`src/rtl/alu_pkg.sv`:
```
// Shared op-code and state definitions for the sequential ALU and the CPU decoder.
package alu_pkg;

    localparam logic [4:0] OP_ADD   = 5'd0;
    localparam logic [4:0] OP_ADC   = 5'd1;
    localparam logic [4:0] OP_SUB   = 5'd2;
    localparam logic [4:0] OP_SBC   = 5'd3;
    localparam logic [4:0] OP_OR    = 5'd4;
    localparam logic [4:0] OP_AND   = 5'd5;
    localparam logic [4:0] OP_NOT   = 5'd6;
    localparam logic [4:0] OP_XOR   = 5'd7;
    localparam logic [4:0] OP_CMP   = 5'd8;
    localparam logic [4:0] OP_PASS  = 5'd9;
    localparam logic [4:0] OP_SHL   = 5'd12;
    localparam logic [4:0] OP_SHR   = 5'd13;
    localparam logic [4:0] OP_MUL16 = 5'd16;
    localparam logic [4:0] OP_MULLO = 5'd17;
    localparam logic [4:0] OP_MULHI = 5'd18;
    localparam logic [4:0] OP_DIVU  = 5'd20;
    localparam logic [4:0] OP_REMU  = 5'd21;
    localparam logic [4:0] OP_DIVS  = 5'd22;
    localparam logic [4:0] OP_REMS  = 5'd23;

    typedef enum logic [1:0] {IDLE, MUL, DIV, FIX} state_e;

    function automatic logic is_mul_op(logic [4:0] op);
        return (op == OP_MUL16) || (op == OP_MULLO) || (op == OP_MULHI);
    endfunction

    // Ops 20..23 share the prefix 3'b101.
    function automatic logic is_div_op(logic [4:0] op);
        return op[4:2] == 3'b101;
    endfunction

endpackage

```
`src/rtl/alu_seq_if.sv`:
```
// Request/response bundle between the register-read stage and the sequential ALU.
interface alu_seq_if #(
    parameter int WIDTH = 32
);
    logic             start;
    logic [7:0]       op;
    logic [WIDTH-1:0] a;
    logic [WIDTH-1:0] b;
    logic             carry_in;
    logic             ready;
    logic             valid;
    logic [WIDTH-1:0] c;
    logic             carry_out;
    logic             is_zero;
    logic             is_negative;
    logic             div_zero;

    modport master (
        output start, op, a, b, carry_in,
        input  ready, valid, c, carry_out, is_zero, is_negative, div_zero
    );

    modport slave (
        input  start, op, a, b, carry_in,
        output ready, valid, c, carry_out, is_zero, is_negative, div_zero
    );
endinterface

```
`src/rtl/alu_divider.sv`:
```
// Iterative restoring divider: WIDTH DIV iterations on magnitudes, then one FIX cycle
// applying the signs. quotient/remainder/div_zero are meaningful while done is high.
module alu_divider import alu_pkg::*; #(
    parameter int WIDTH = 32,
    parameter int SHW   = $clog2(WIDTH)
) (
    input  logic             clk,
    input  logic             reset,
    input  logic             load,
    input  logic             signed_op,
    input  logic [WIDTH-1:0] a,
    input  logic [WIDTH-1:0] b,
    output logic [WIDTH-1:0] quotient,
    output logic [WIDTH-1:0] remainder,
    output logic             done,
    output logic             div_zero
);
    localparam int unsigned    LastIter = WIDTH - 1;
    localparam logic [SHW:0]   CntLast  = LastIter[SHW:0];
    localparam logic [SHW:0]   CntStep  = {{SHW{1'b0}}, 1'b1};

    state_e           state_q, state_d;
    logic [SHW:0]     cnt_q, cnt_d;
    logic [WIDTH-1:0] q_q, q_d;     // dividend shifting out, quotient shifting in
    logic [WIDTH-1:0] r_q, r_d;     // partial remainder, always < divisor (or 0 divisor)
    logic [WIDTH-1:0] d_q, d_d;
    logic             negq_q, negq_d, negr_q, negr_d, dz_q, dz_d;

    logic [WIDTH:0]   shifted, rem_sub;
    logic             sa, sb, unused_sub;

    assign shifted    = {r_q, q_q[WIDTH-1]};
    assign rem_sub    = shifted - {1'b0, d_q};
    assign unused_sub = rem_sub[WIDTH];
    assign sa         = signed_op & a[WIDTH-1];
    assign sb         = signed_op & b[WIDTH-1];

    // Next state: load magnitudes, one restoring step per DIV cycle, FIX returns to IDLE.
    always_comb begin
        state_d = state_q;
        cnt_d   = cnt_q;
        q_d     = q_q;
        r_d     = r_q;
        d_d     = d_q;
        negq_d  = negq_q;
        negr_d  = negr_q;
        dz_d    = dz_q;
        if (load) begin
            q_d     = sa ? -a : a;
            d_d     = sb ? -b : b;
            r_d     = '0;
            negq_d  = sa ^ sb;
            negr_d  = sa;
            dz_d    = (b == '0);
            cnt_d   = '0;
            state_d = DIV;
        end else begin
            case (state_q)
                DIV: begin
                    if (shifted >= {1'b0, d_q}) begin
                        r_d = rem_sub[WIDTH-1:0];
                        q_d = {q_q[WIDTH-2:0], 1'b1};
                    end else begin
                        r_d = shifted[WIDTH-1:0];
                        q_d = {q_q[WIDTH-2:0], 1'b0};
                    end
                    cnt_d = cnt_q + CntStep;
                    if (cnt_q == CntLast) state_d = FIX;
                end
                FIX:     state_d = IDLE;
                default: state_d = state_q;
            endcase
        end
    end

    // Divider state register.
    always_ff @(posedge clk or posedge reset) begin
        if (reset) begin
            state_q <= IDLE;
            cnt_q   <= '0;
            q_q     <= '0;
            r_q     <= '0;
            d_q     <= '0;
            negq_q  <= 1'b0;
            negr_q  <= 1'b0;
            dz_q    <= 1'b0;
        end else begin
            state_q <= state_d;
            cnt_q   <= cnt_d;
            q_q     <= q_d;
            r_q     <= r_d;
            d_q     <= d_d;
            negq_q  <= negq_d;
            negr_q  <= negr_d;
            dz_q    <= dz_d;
        end
    end

    // Sign fix-up. Zero divisor yields an all-ones quotient and remainder == dividend;
    // MIN / -1 falls out naturally as quotient MIN, remainder 0.
    always_comb begin
        quotient  = dz_q ? '1 : (negq_q ? -q_q : q_q);
        remainder = negr_q ? -r_q : r_q;
        done      = (state_q == FIX);
        div_zero  = dz_q;
    end

endmodule

```
`src/rtl/alu_seq.sv`:
```
// Sequential ALU: registered single-cycle ops, shift-add multiplier, and the divider
// sub-module, behind a start/ready/valid handshake.
module alu_seq import alu_pkg::*; #(
    parameter int WIDTH = 32,
    parameter int SHW   = $clog2(WIDTH)
) (
    input  logic     clk,
    input  logic     reset,
    alu_seq_if.slave bus
);
    localparam int               HALF     = WIDTH / 2;
    localparam int unsigned      LastIter = WIDTH - 1;
    localparam logic [SHW:0]     CntLast  = LastIter[SHW:0];
    localparam logic [SHW:0]     CntStep  = {{SHW{1'b0}}, 1'b1};
    localparam logic [WIDTH-1:0] WidthVec = WIDTH'(WIDTH);

    state_e           state_q, state_d;
    logic [SHW:0]     cnt_q, cnt_d;
    logic [4:0]       op_q, op_d;
    logic [WIDTH-1:0] ma_q, ma_d, mhi_q, mhi_d, mlo_q, mlo_d;
    logic [WIDTH-1:0] c_q, c_d;
    logic             carry_q, carry_d, valid_q, valid_d, dz_q, dz_d;

    logic [4:0]       op5;
    logic             unused_op, accept, div_load, div_done, div_dz;
    logic [WIDTH:0]   ax, bx, cx, diff, alu_res, msum;
    logic [WIDTH-1:0] shl_res, shr_res, mhi_n, mlo_n, div_quo, div_rem;

    assign op5       = bus.op[4:0];
    assign unused_op = ^bus.op[7:5];
    assign accept    = bus.start && (state_q == IDLE);
    assign div_load  = accept && is_div_op(op5);
    assign ax        = {1'b0, bus.a};
    assign bx        = {1'b0, bus.b};
    assign cx        = {{WIDTH{1'b0}}, bus.carry_in};
    assign diff      = ax - bx;

    // One shift-add step: add multiplicand when the multiplier LSB is set, shift right.
    assign msum  = {1'b0, mhi_q} + (mlo_q[0] ? {1'b0, ma_q} : '0);
    assign mhi_n = msum[WIDTH:1];
    assign mlo_n = {msum[0], mlo_q[WIDTH-1:1]};

    alu_divider #(
        .WIDTH (WIDTH),
        .SHW   (SHW)
    ) u_div (
        .clk       (clk),
        .reset     (reset),
        .load      (div_load),
        .signed_op (bus.op[1]),
        .a         (bus.a),
        .b         (bus.b),
        .quotient  (div_quo),
        .remainder (div_rem),
        .done      (div_done),
        .div_zero  (div_dz)
    );

    // Barrel shifts; amounts of WIDTH or more give zero.
    always_comb begin
        shl_res = (bus.b >= WidthVec) ? '0 : bus.a << bus.b[SHW-1:0];
        shr_res = (bus.b >= WidthVec) ? '0 : bus.a >> bus.b[SHW-1:0];
    end

    // Single-cycle results at WIDTH+1 bits; bit WIDTH becomes carry_out.
    always_comb begin
        alu_res = '0;
        case (op5)
            OP_ADD:  alu_res = ax + bx;
            OP_ADC:  alu_res = ax + bx + cx;
            OP_SUB:  alu_res = diff;
            OP_SBC:  alu_res = ax - bx - cx;
            OP_OR:   alu_res = {1'b0, bus.a | bus.b};
            OP_AND:  alu_res = {1'b0, bus.a & bus.b};
            OP_NOT:  alu_res = {1'b0, ~bus.a};
            OP_XOR:  alu_res = {1'b0, bus.a ^ bus.b};
            OP_CMP: begin
                if (diff[WIDTH-1])      alu_res = '1;
                else if (bus.a == bus.b) alu_res = '0;
                else                    alu_res = {{WIDTH{1'b0}}, 1'b1};
            end
            OP_PASS: alu_res = ax;
            OP_SHL:  alu_res = {1'b0, shl_res};
            OP_SHR:  alu_res = {1'b0, shr_res};
            default: alu_res = '0;
        endcase
    end

    // Handshake FSM and result capture.
    always_comb begin
        state_d = state_q;
        cnt_d   = cnt_q;
        op_d    = op_q;
        ma_d    = ma_q;
        mhi_d   = mhi_q;
        mlo_d   = mlo_q;
        c_d     = c_q;
        carry_d = carry_q;
        valid_d = 1'b0;
        dz_d    = dz_q;
        case (state_q)
            IDLE: begin
                if (accept) begin
                    op_d = op5;
                    if (is_mul_op(op5)) begin
                        dz_d    = 1'b0;
                        ma_d    = (op5 == OP_MUL16) ? {{HALF{1'b0}}, bus.a[HALF-1:0]} : bus.a;
                        mlo_d   = (op5 == OP_MUL16) ? {{HALF{1'b0}}, bus.b[HALF-1:0]} : bus.b;
                        mhi_d   = '0;
                        cnt_d   = '0;
                        state_d = MUL;
                    end else if (is_div_op(op5)) begin
                        state_d = DIV;
                    end else begin
                        dz_d    = 1'b0;
                        c_d     = alu_res[WIDTH-1:0];
                        carry_d = alu_res[WIDTH];
                        valid_d = 1'b1;
                    end
                end
            end
            MUL: begin
                mhi_d = mhi_n;
                mlo_d = mlo_n;
                cnt_d = cnt_q + CntStep;
                if (cnt_q == CntLast) begin
                    c_d     = (op_q == OP_MULHI) ? mhi_n : mlo_n;
                    carry_d = 1'b0;
                    valid_d = 1'b1;
                    state_d = IDLE;
                end
            end
            DIV: begin
                if (div_done) begin
                    // Odd codes (remu/rems) select the remainder.
                    c_d     = op_q[0] ? div_rem : div_quo;
                    carry_d = 1'b0;
                    dz_d    = div_dz;
                    valid_d = 1'b1;
                    state_d = IDLE;
                end
            end
            default: state_d = IDLE;
        endcase
    end

    // State and result registers.
    always_ff @(posedge clk or posedge reset) begin
        if (reset) begin
            state_q <= IDLE;
            cnt_q   <= '0;
            op_q    <= '0;
            ma_q    <= '0;
            mhi_q   <= '0;
            mlo_q   <= '0;
            c_q     <= '0;
            carry_q <= 1'b0;
            valid_q <= 1'b0;
            dz_q    <= 1'b0;
        end else begin
            state_q <= state_d;
            cnt_q   <= cnt_d;
            op_q    <= op_d;
            ma_q    <= ma_d;
            mhi_q   <= mhi_d;
            mlo_q   <= mlo_d;
            c_q     <= c_d;
            carry_q <= carry_d;
            valid_q <= valid_d;
            dz_q    <= dz_d;
        end
    end

    assign bus.ready       = (state_q == IDLE);
    assign bus.valid       = valid_q;
    assign bus.c           = c_q;
    assign bus.carry_out   = carry_q;
    assign bus.is_zero     = (c_q == '0);
    assign bus.is_negative = c_q[WIDTH-1];
    assign bus.div_zero    = dz_q;

endmodule

```
`src/flat_wrapper.sv`:
```
// flat-port wrapper written by rule: the top's interface ports become plain ports
module alu_seq_flat import alu_pkg::*;
#(
    parameter int WIDTH = 32,
    parameter int SHW   = $clog2(WIDTH)
)
  (clk, reset, bus_start, bus_op, bus_a, bus_b, bus_carry_in, bus_ready, bus_valid, bus_c, bus_carry_out, bus_is_zero, bus_is_negative, bus_div_zero);
  alu_seq_if #(.WIDTH(WIDTH)) bus_i ();
  input  logic clk;
  input  logic reset;
  input wire logic [$bits(bus_i.start)-1:0] bus_start;
  input wire logic [$bits(bus_i.op)-1:0] bus_op;
  input wire logic [$bits(bus_i.a)-1:0] bus_a;
  input wire logic [$bits(bus_i.b)-1:0] bus_b;
  input wire logic [$bits(bus_i.carry_in)-1:0] bus_carry_in;
  output wire logic [$bits(bus_i.ready)-1:0] bus_ready;
  output wire logic [$bits(bus_i.valid)-1:0] bus_valid;
  output wire logic [$bits(bus_i.c)-1:0] bus_c;
  output wire logic [$bits(bus_i.carry_out)-1:0] bus_carry_out;
  output wire logic [$bits(bus_i.is_zero)-1:0] bus_is_zero;
  output wire logic [$bits(bus_i.is_negative)-1:0] bus_is_negative;
  output wire logic [$bits(bus_i.div_zero)-1:0] bus_div_zero;
  assign bus_i.start = bus_start;
  assign bus_i.op = bus_op;
  assign bus_i.a = bus_a;
  assign bus_i.b = bus_b;
  assign bus_i.carry_in = bus_carry_in;
  assign bus_ready = bus_i.ready;
  assign bus_valid = bus_i.valid;
  assign bus_c = bus_i.c;
  assign bus_carry_out = bus_i.carry_out;
  assign bus_is_zero = bus_i.is_zero;
  assign bus_is_negative = bus_i.is_negative;
  assign bus_div_zero = bus_i.div_zero;
  alu_seq #(.WIDTH(WIDTH), .SHW(SHW)) u_core (.clk(clk), .reset(reset), .bus(bus_i));
endmodule
```
`config.mk`:
```
export PLATFORM = asap7
export DESIGN_NAME = alu_seq_flat
export DESIGN_NICKNAME = d
export VERILOG_FILES = /design/src/rtl/alu_pkg.sv /design/src/rtl/alu_seq_if.sv /design/src/rtl/alu_divider.sv /design/src/rtl/alu_seq.sv /design/src/flat_wrapper.sv
export SDC_FILE = /design/constraint.sdc
export NUM_CORES = 2
export LEC_CHECK = 0
export ABC_AREA = 1
export BUFFER_PORTS_ARGS = -buffer_cell BUFx2_ASAP7_75t_R
export CAP_MARGIN = 5
export CORE_UTILIZATION = 64
export CORNER = TC
export CTS_CLUSTER_DIAMETER = 40
export DETAILED_ROUTE_END_ITERATION = 6
export GPL_TIMING_DRIVEN = 0
export PLACE_DENSITY_LB_ADDON = 0.3
export SYNTH_ARGS = -nofsm -noshare
export SYNTH_HDL_FRONTEND = slang
export SYNTH_SLANG_ARGS = --single-unit
```
`constraint.sdc`:
```
# times in ps, capacitances in fF
create_clock -name clk -period 940 [get_ports clk]
set_input_delay 47 -clock clk [delete_from_list [all_inputs] [get_ports clk]]
set_output_delay 47 -clock clk [all_outputs]
set_load 5 [all_outputs]
```
==> impl_metrics.tcl <==
set metrics [dict create \
    hold_start "bus_a[12]" \
    drt.antenna.violating_nets 0 \
    ios 114 \
    drt-total-wl_microns 17450 \
    layout_setup_ws_ps 256.7 \
    combPwrFrac 0.485 \
    register_area_sq_um 95.15 \
    clkSlewWorstSetupHoldPaths_ps 19 \
    yosys_warnings 1 \
    worstMarginPinSlew_ps 149.7 \
    hold_ws_ps 6.374 \
    synth_top_area_cell "DFFASRHQNx1" \
    ys_seq_area_frac 0.1806 \
    grt_pass1_vias 39661 \
    initial_core_util 0.6494 \
    ir_worst_vdd_mv 1.256 \
    clock-root-buffer "BUFx8" \
    end_kind "flip-flop" \
    powerDensity_mw_per_mm2 1626 \
    cp_max_fo 10 \
    finalNetCount 5222 \
    min_path_type "primary input to flip-flop" \
    coreArea_sq_um 811.4 \
    num_vias 46765 \
    max_cap_viol_count 0 \
    grt_overflow 0 \
    cts_buffer_depth 3 \
    dp_hpwl_microns 14660 \
    p_seq_frac 0.263 \
    synth_top_area_share 0.1806 \
    power_frac_clock 0.252 \
    max_freq_ghz 1.464 \
    grt_pass1_wl_microns 24420 \
    crit_slowest_cell "FAx1" \
    grt_setup_unrepaired "false" \
    outcome "completed" \
    cts-buffers-inserted 15 \
    cts_tree "built" \
    die-area_sq_um 942.1 \
    netlist_area_sq_um 526.9 \
    yosysMostFrequentCell "INVx1" \
    final_max_slew_viol_count 0 \
    ys_types 53 \
    worstSetupStartpoint "bus_b[1]" \
    place_inst 5382 \
    async_flop_share 1.000 \
    area_delta_synth_final_pct 6.126 \
    yosys-top-cells-area "DFFASRHQNx1 18%, AO21x1 9.5%, NOR2x1 8.9%" \
    m3_length_microns 8005 \
    wl_m4_microns 3337 \
    final-instance-count-excl-fill 5411 \
    multi_input_area_sq_um 382.7 \
    ys.flop_type "DFFASRHQNx1" \
    setup_violations 0 \
    synthCells 4787 \
    portBuffers 78 \
    antenna_cells 0 \
    worst_path_largest_cell_delay_ps 60 \
    cts_sinks 251 \
    fin_crit_sh 0.7269 \
    slew_headroom 0.5322 \
    critPathArrivalTime_ps 745 \
    syn_area_per_cell_sq_um 0.1101 \
    worstPathCellList "BUFx2 > BUFx3 > INVx1 > BUFx2 > BUFx2 > BUFx2 > FAx1 > INVx1 > NAND2x1 > AOI21x1 > AOI21x1 > OAI21x1 > XOR2x2 > NOR2x1 > AND3x1 > INVx1 > OR3x1 > AO21x1 > OAI21x1 > OAI21x1 > AOI21x1" \
    timing.rr.start "u_core.u_div.r_q[0]" \
    fp-row-count 105 \
    viasPerCell 8.643 \
    post-route-min-period_ps 683.3 \
    critPathKind "primary input to flip-flop" \
    dr.max_layer_used "M7" \
    switchingPower_mw 0.4092 \
    intPower_mw 0.4998 \
    first_pass_iters 6 \
    ys_ff_latch 251 \
    drtIter0Drc 1231 \
    finClkSkew_ps 9.765 \
    swShare 0.4499 \
    critPathRequiredTime_ps 1001 \
    hold_viol 0 \
    place.gp.congestion 0.7652 \
    p_leak_nw 482.3 \
    drc_errors 0 \
    groute.usage.overall 0.2166 \
    fin_total_pwr_mw 0.9095 \
    cp_common_cell "BUFx2" \
    final_layout_size_suffix_gt1_frac 0.2364 \
    cp-start-kind "primary input" \
    die_x_microns 30.69 \
    dpl_worst_slack_ps 196.0 \
    yosys-top-cells-count "614 x INVx1, 575 x AO21x1, 536 x NOR2x1, 445 x NAND2x1, 379 x OAI21x1" \
    htreeDepth 1 \
    clock_latency_ps 87 \
    grt_max_degree 59 \
    die_y_microns 30.69 \
    post_drt_wl_per_cell_microns 3.225 \
    tns_ps 0 \
    wl_m2_microns 4720 \
    nFillCells 4709 \
]
==> per-stage QoR <==
stage,area [sq um],utilization
floorplan,537.8,-
global placement,551.2,0.6793
detailed placement,553.0,0.6815
CTS,559.1,0.6891
global route,559.2,0.6892
finish,559.2,0.6892
==> power by group through the flow <==
stage / clock network [mW] / registers, mW / logic (mW)
4_1_cts: 0.228 / 0.239 / 0.431
3_5_place_dp: 0 / 0.245 / 0.430
3_3_place_gp: 0 / 0.250 / 0.424
2_1_floorplan: 0 / 0.249 / 0.360
5_1_grt: 0.236 / 0.239 / 0.450
6_report: 0.229 / 0.239 / 0.441
==> final cells by class <==
class	count	area share
Multi-Input combinational cell	3654	0.6844
Sequential cell	251	0.1702
Inverter	630	0.04980
Buffer	251	0.03796
Tie cell	251	0.01963
Timing Repair Buffer	87	0.01395
Tap cell	263	0.01371
Clock buffer	18	0.008630
Clock inverter	6	0.001799
==> registers in the layout (all words and copies together), names as in the netlist, 5 cells and up <==
signal / flops
u_core.u_div.cnt_q: 6
u_core.cnt_q: 6
u_core.bus.c: 32
u_core.ma_q: 32
u_core.u_div.q_q: 32
u_core.u_div.d_q: 32
u_core.mlo_q: 32
u_core.op_q: 5
u_core.mhi_q: 32
u_core.u_div.r_q: 32
==> timing repair <==
action | 4_1_cts | 5_1_grt
hold buffers | 4 | 1
gates resized for setup | 0 | 0
setup buffers | 0 | 0
endpoints found under the hold margin | 55 | 1
==> worst max-delay path: cells and delay by family <==
family                     cells  cell delay [ps]
AOI/OAI and AO/OA              7              169
adders and majority gates      1               60
xor gates and xnor gates       1               50
and+or+nand+nor                4              132
buffers and inverters          8              264
==> cells by family (layout without fill, tap and decap cells) <==
kind of cell	Yosys count	after routing	share of synthesized area
buffers and inverters	881	992	0.09306
and+or+nand+nor	1808	1808	0.3220
adders and majority gates	8	8	0.002684
AOI/OAI and AO/OA	1600	1600	0.3291
DFF	251	251	0.1806
xor gates and xnor gates	238	238	0.07253
other	1	251	0.00008301
==> worst paths after layout <==
| kind | to | slack [ps] | cells after the start |
|---|---|---|---|
| max | u_core.bus.c[19] | 257 | 21 |
| min | u_core.ma_q[12] | 6 | 3 |
| max reg2reg | u_core.u_div.r_q[28] | 363 | 18 |
| min reg2reg | u_core.mhi_q[28] | 57 | 1 |
| max in group asynchronous | u_core.u_div.d_q[14] | 769 | 5 |
| min in group asynchronous | u_core.bus.valid | 7 | 3 |
==> layer usage <==
metal / GRT usage / vias up
M7: 0.008784 / -
M6: 0.0009992 / 18
M5: 0.09187 / 70
M4: 0.1083 / 784
M3: 0.4249 / 4972
M2: 0.4352 / 24544
M1: - / 16377
==> cell usage in the layout (no fill, tap or decap), drive strengths merged, types with 170 or more instances in the layout <==
| cell | synthesis | final |
|---|---|---|
| INV | 630 | 634 |
| AO21 | 579 | 579 |
| NOR2 | 563 | 563 |
| NAND2 | 478 | 478 |
| OAI21 | 379 | 379 |
| BUF | 251 | 356 |
| AND2 | 323 | 323 |
| AOI21 | 251 | 251 |
| DFFASRHQN | 251 | 251 |
| TIEHI | 1 | 251 |
| XOR2 | 175 | 175 |
| AND3 | 170 | 170 |
No activity file was read; power rests on OpenSTA's default activity.
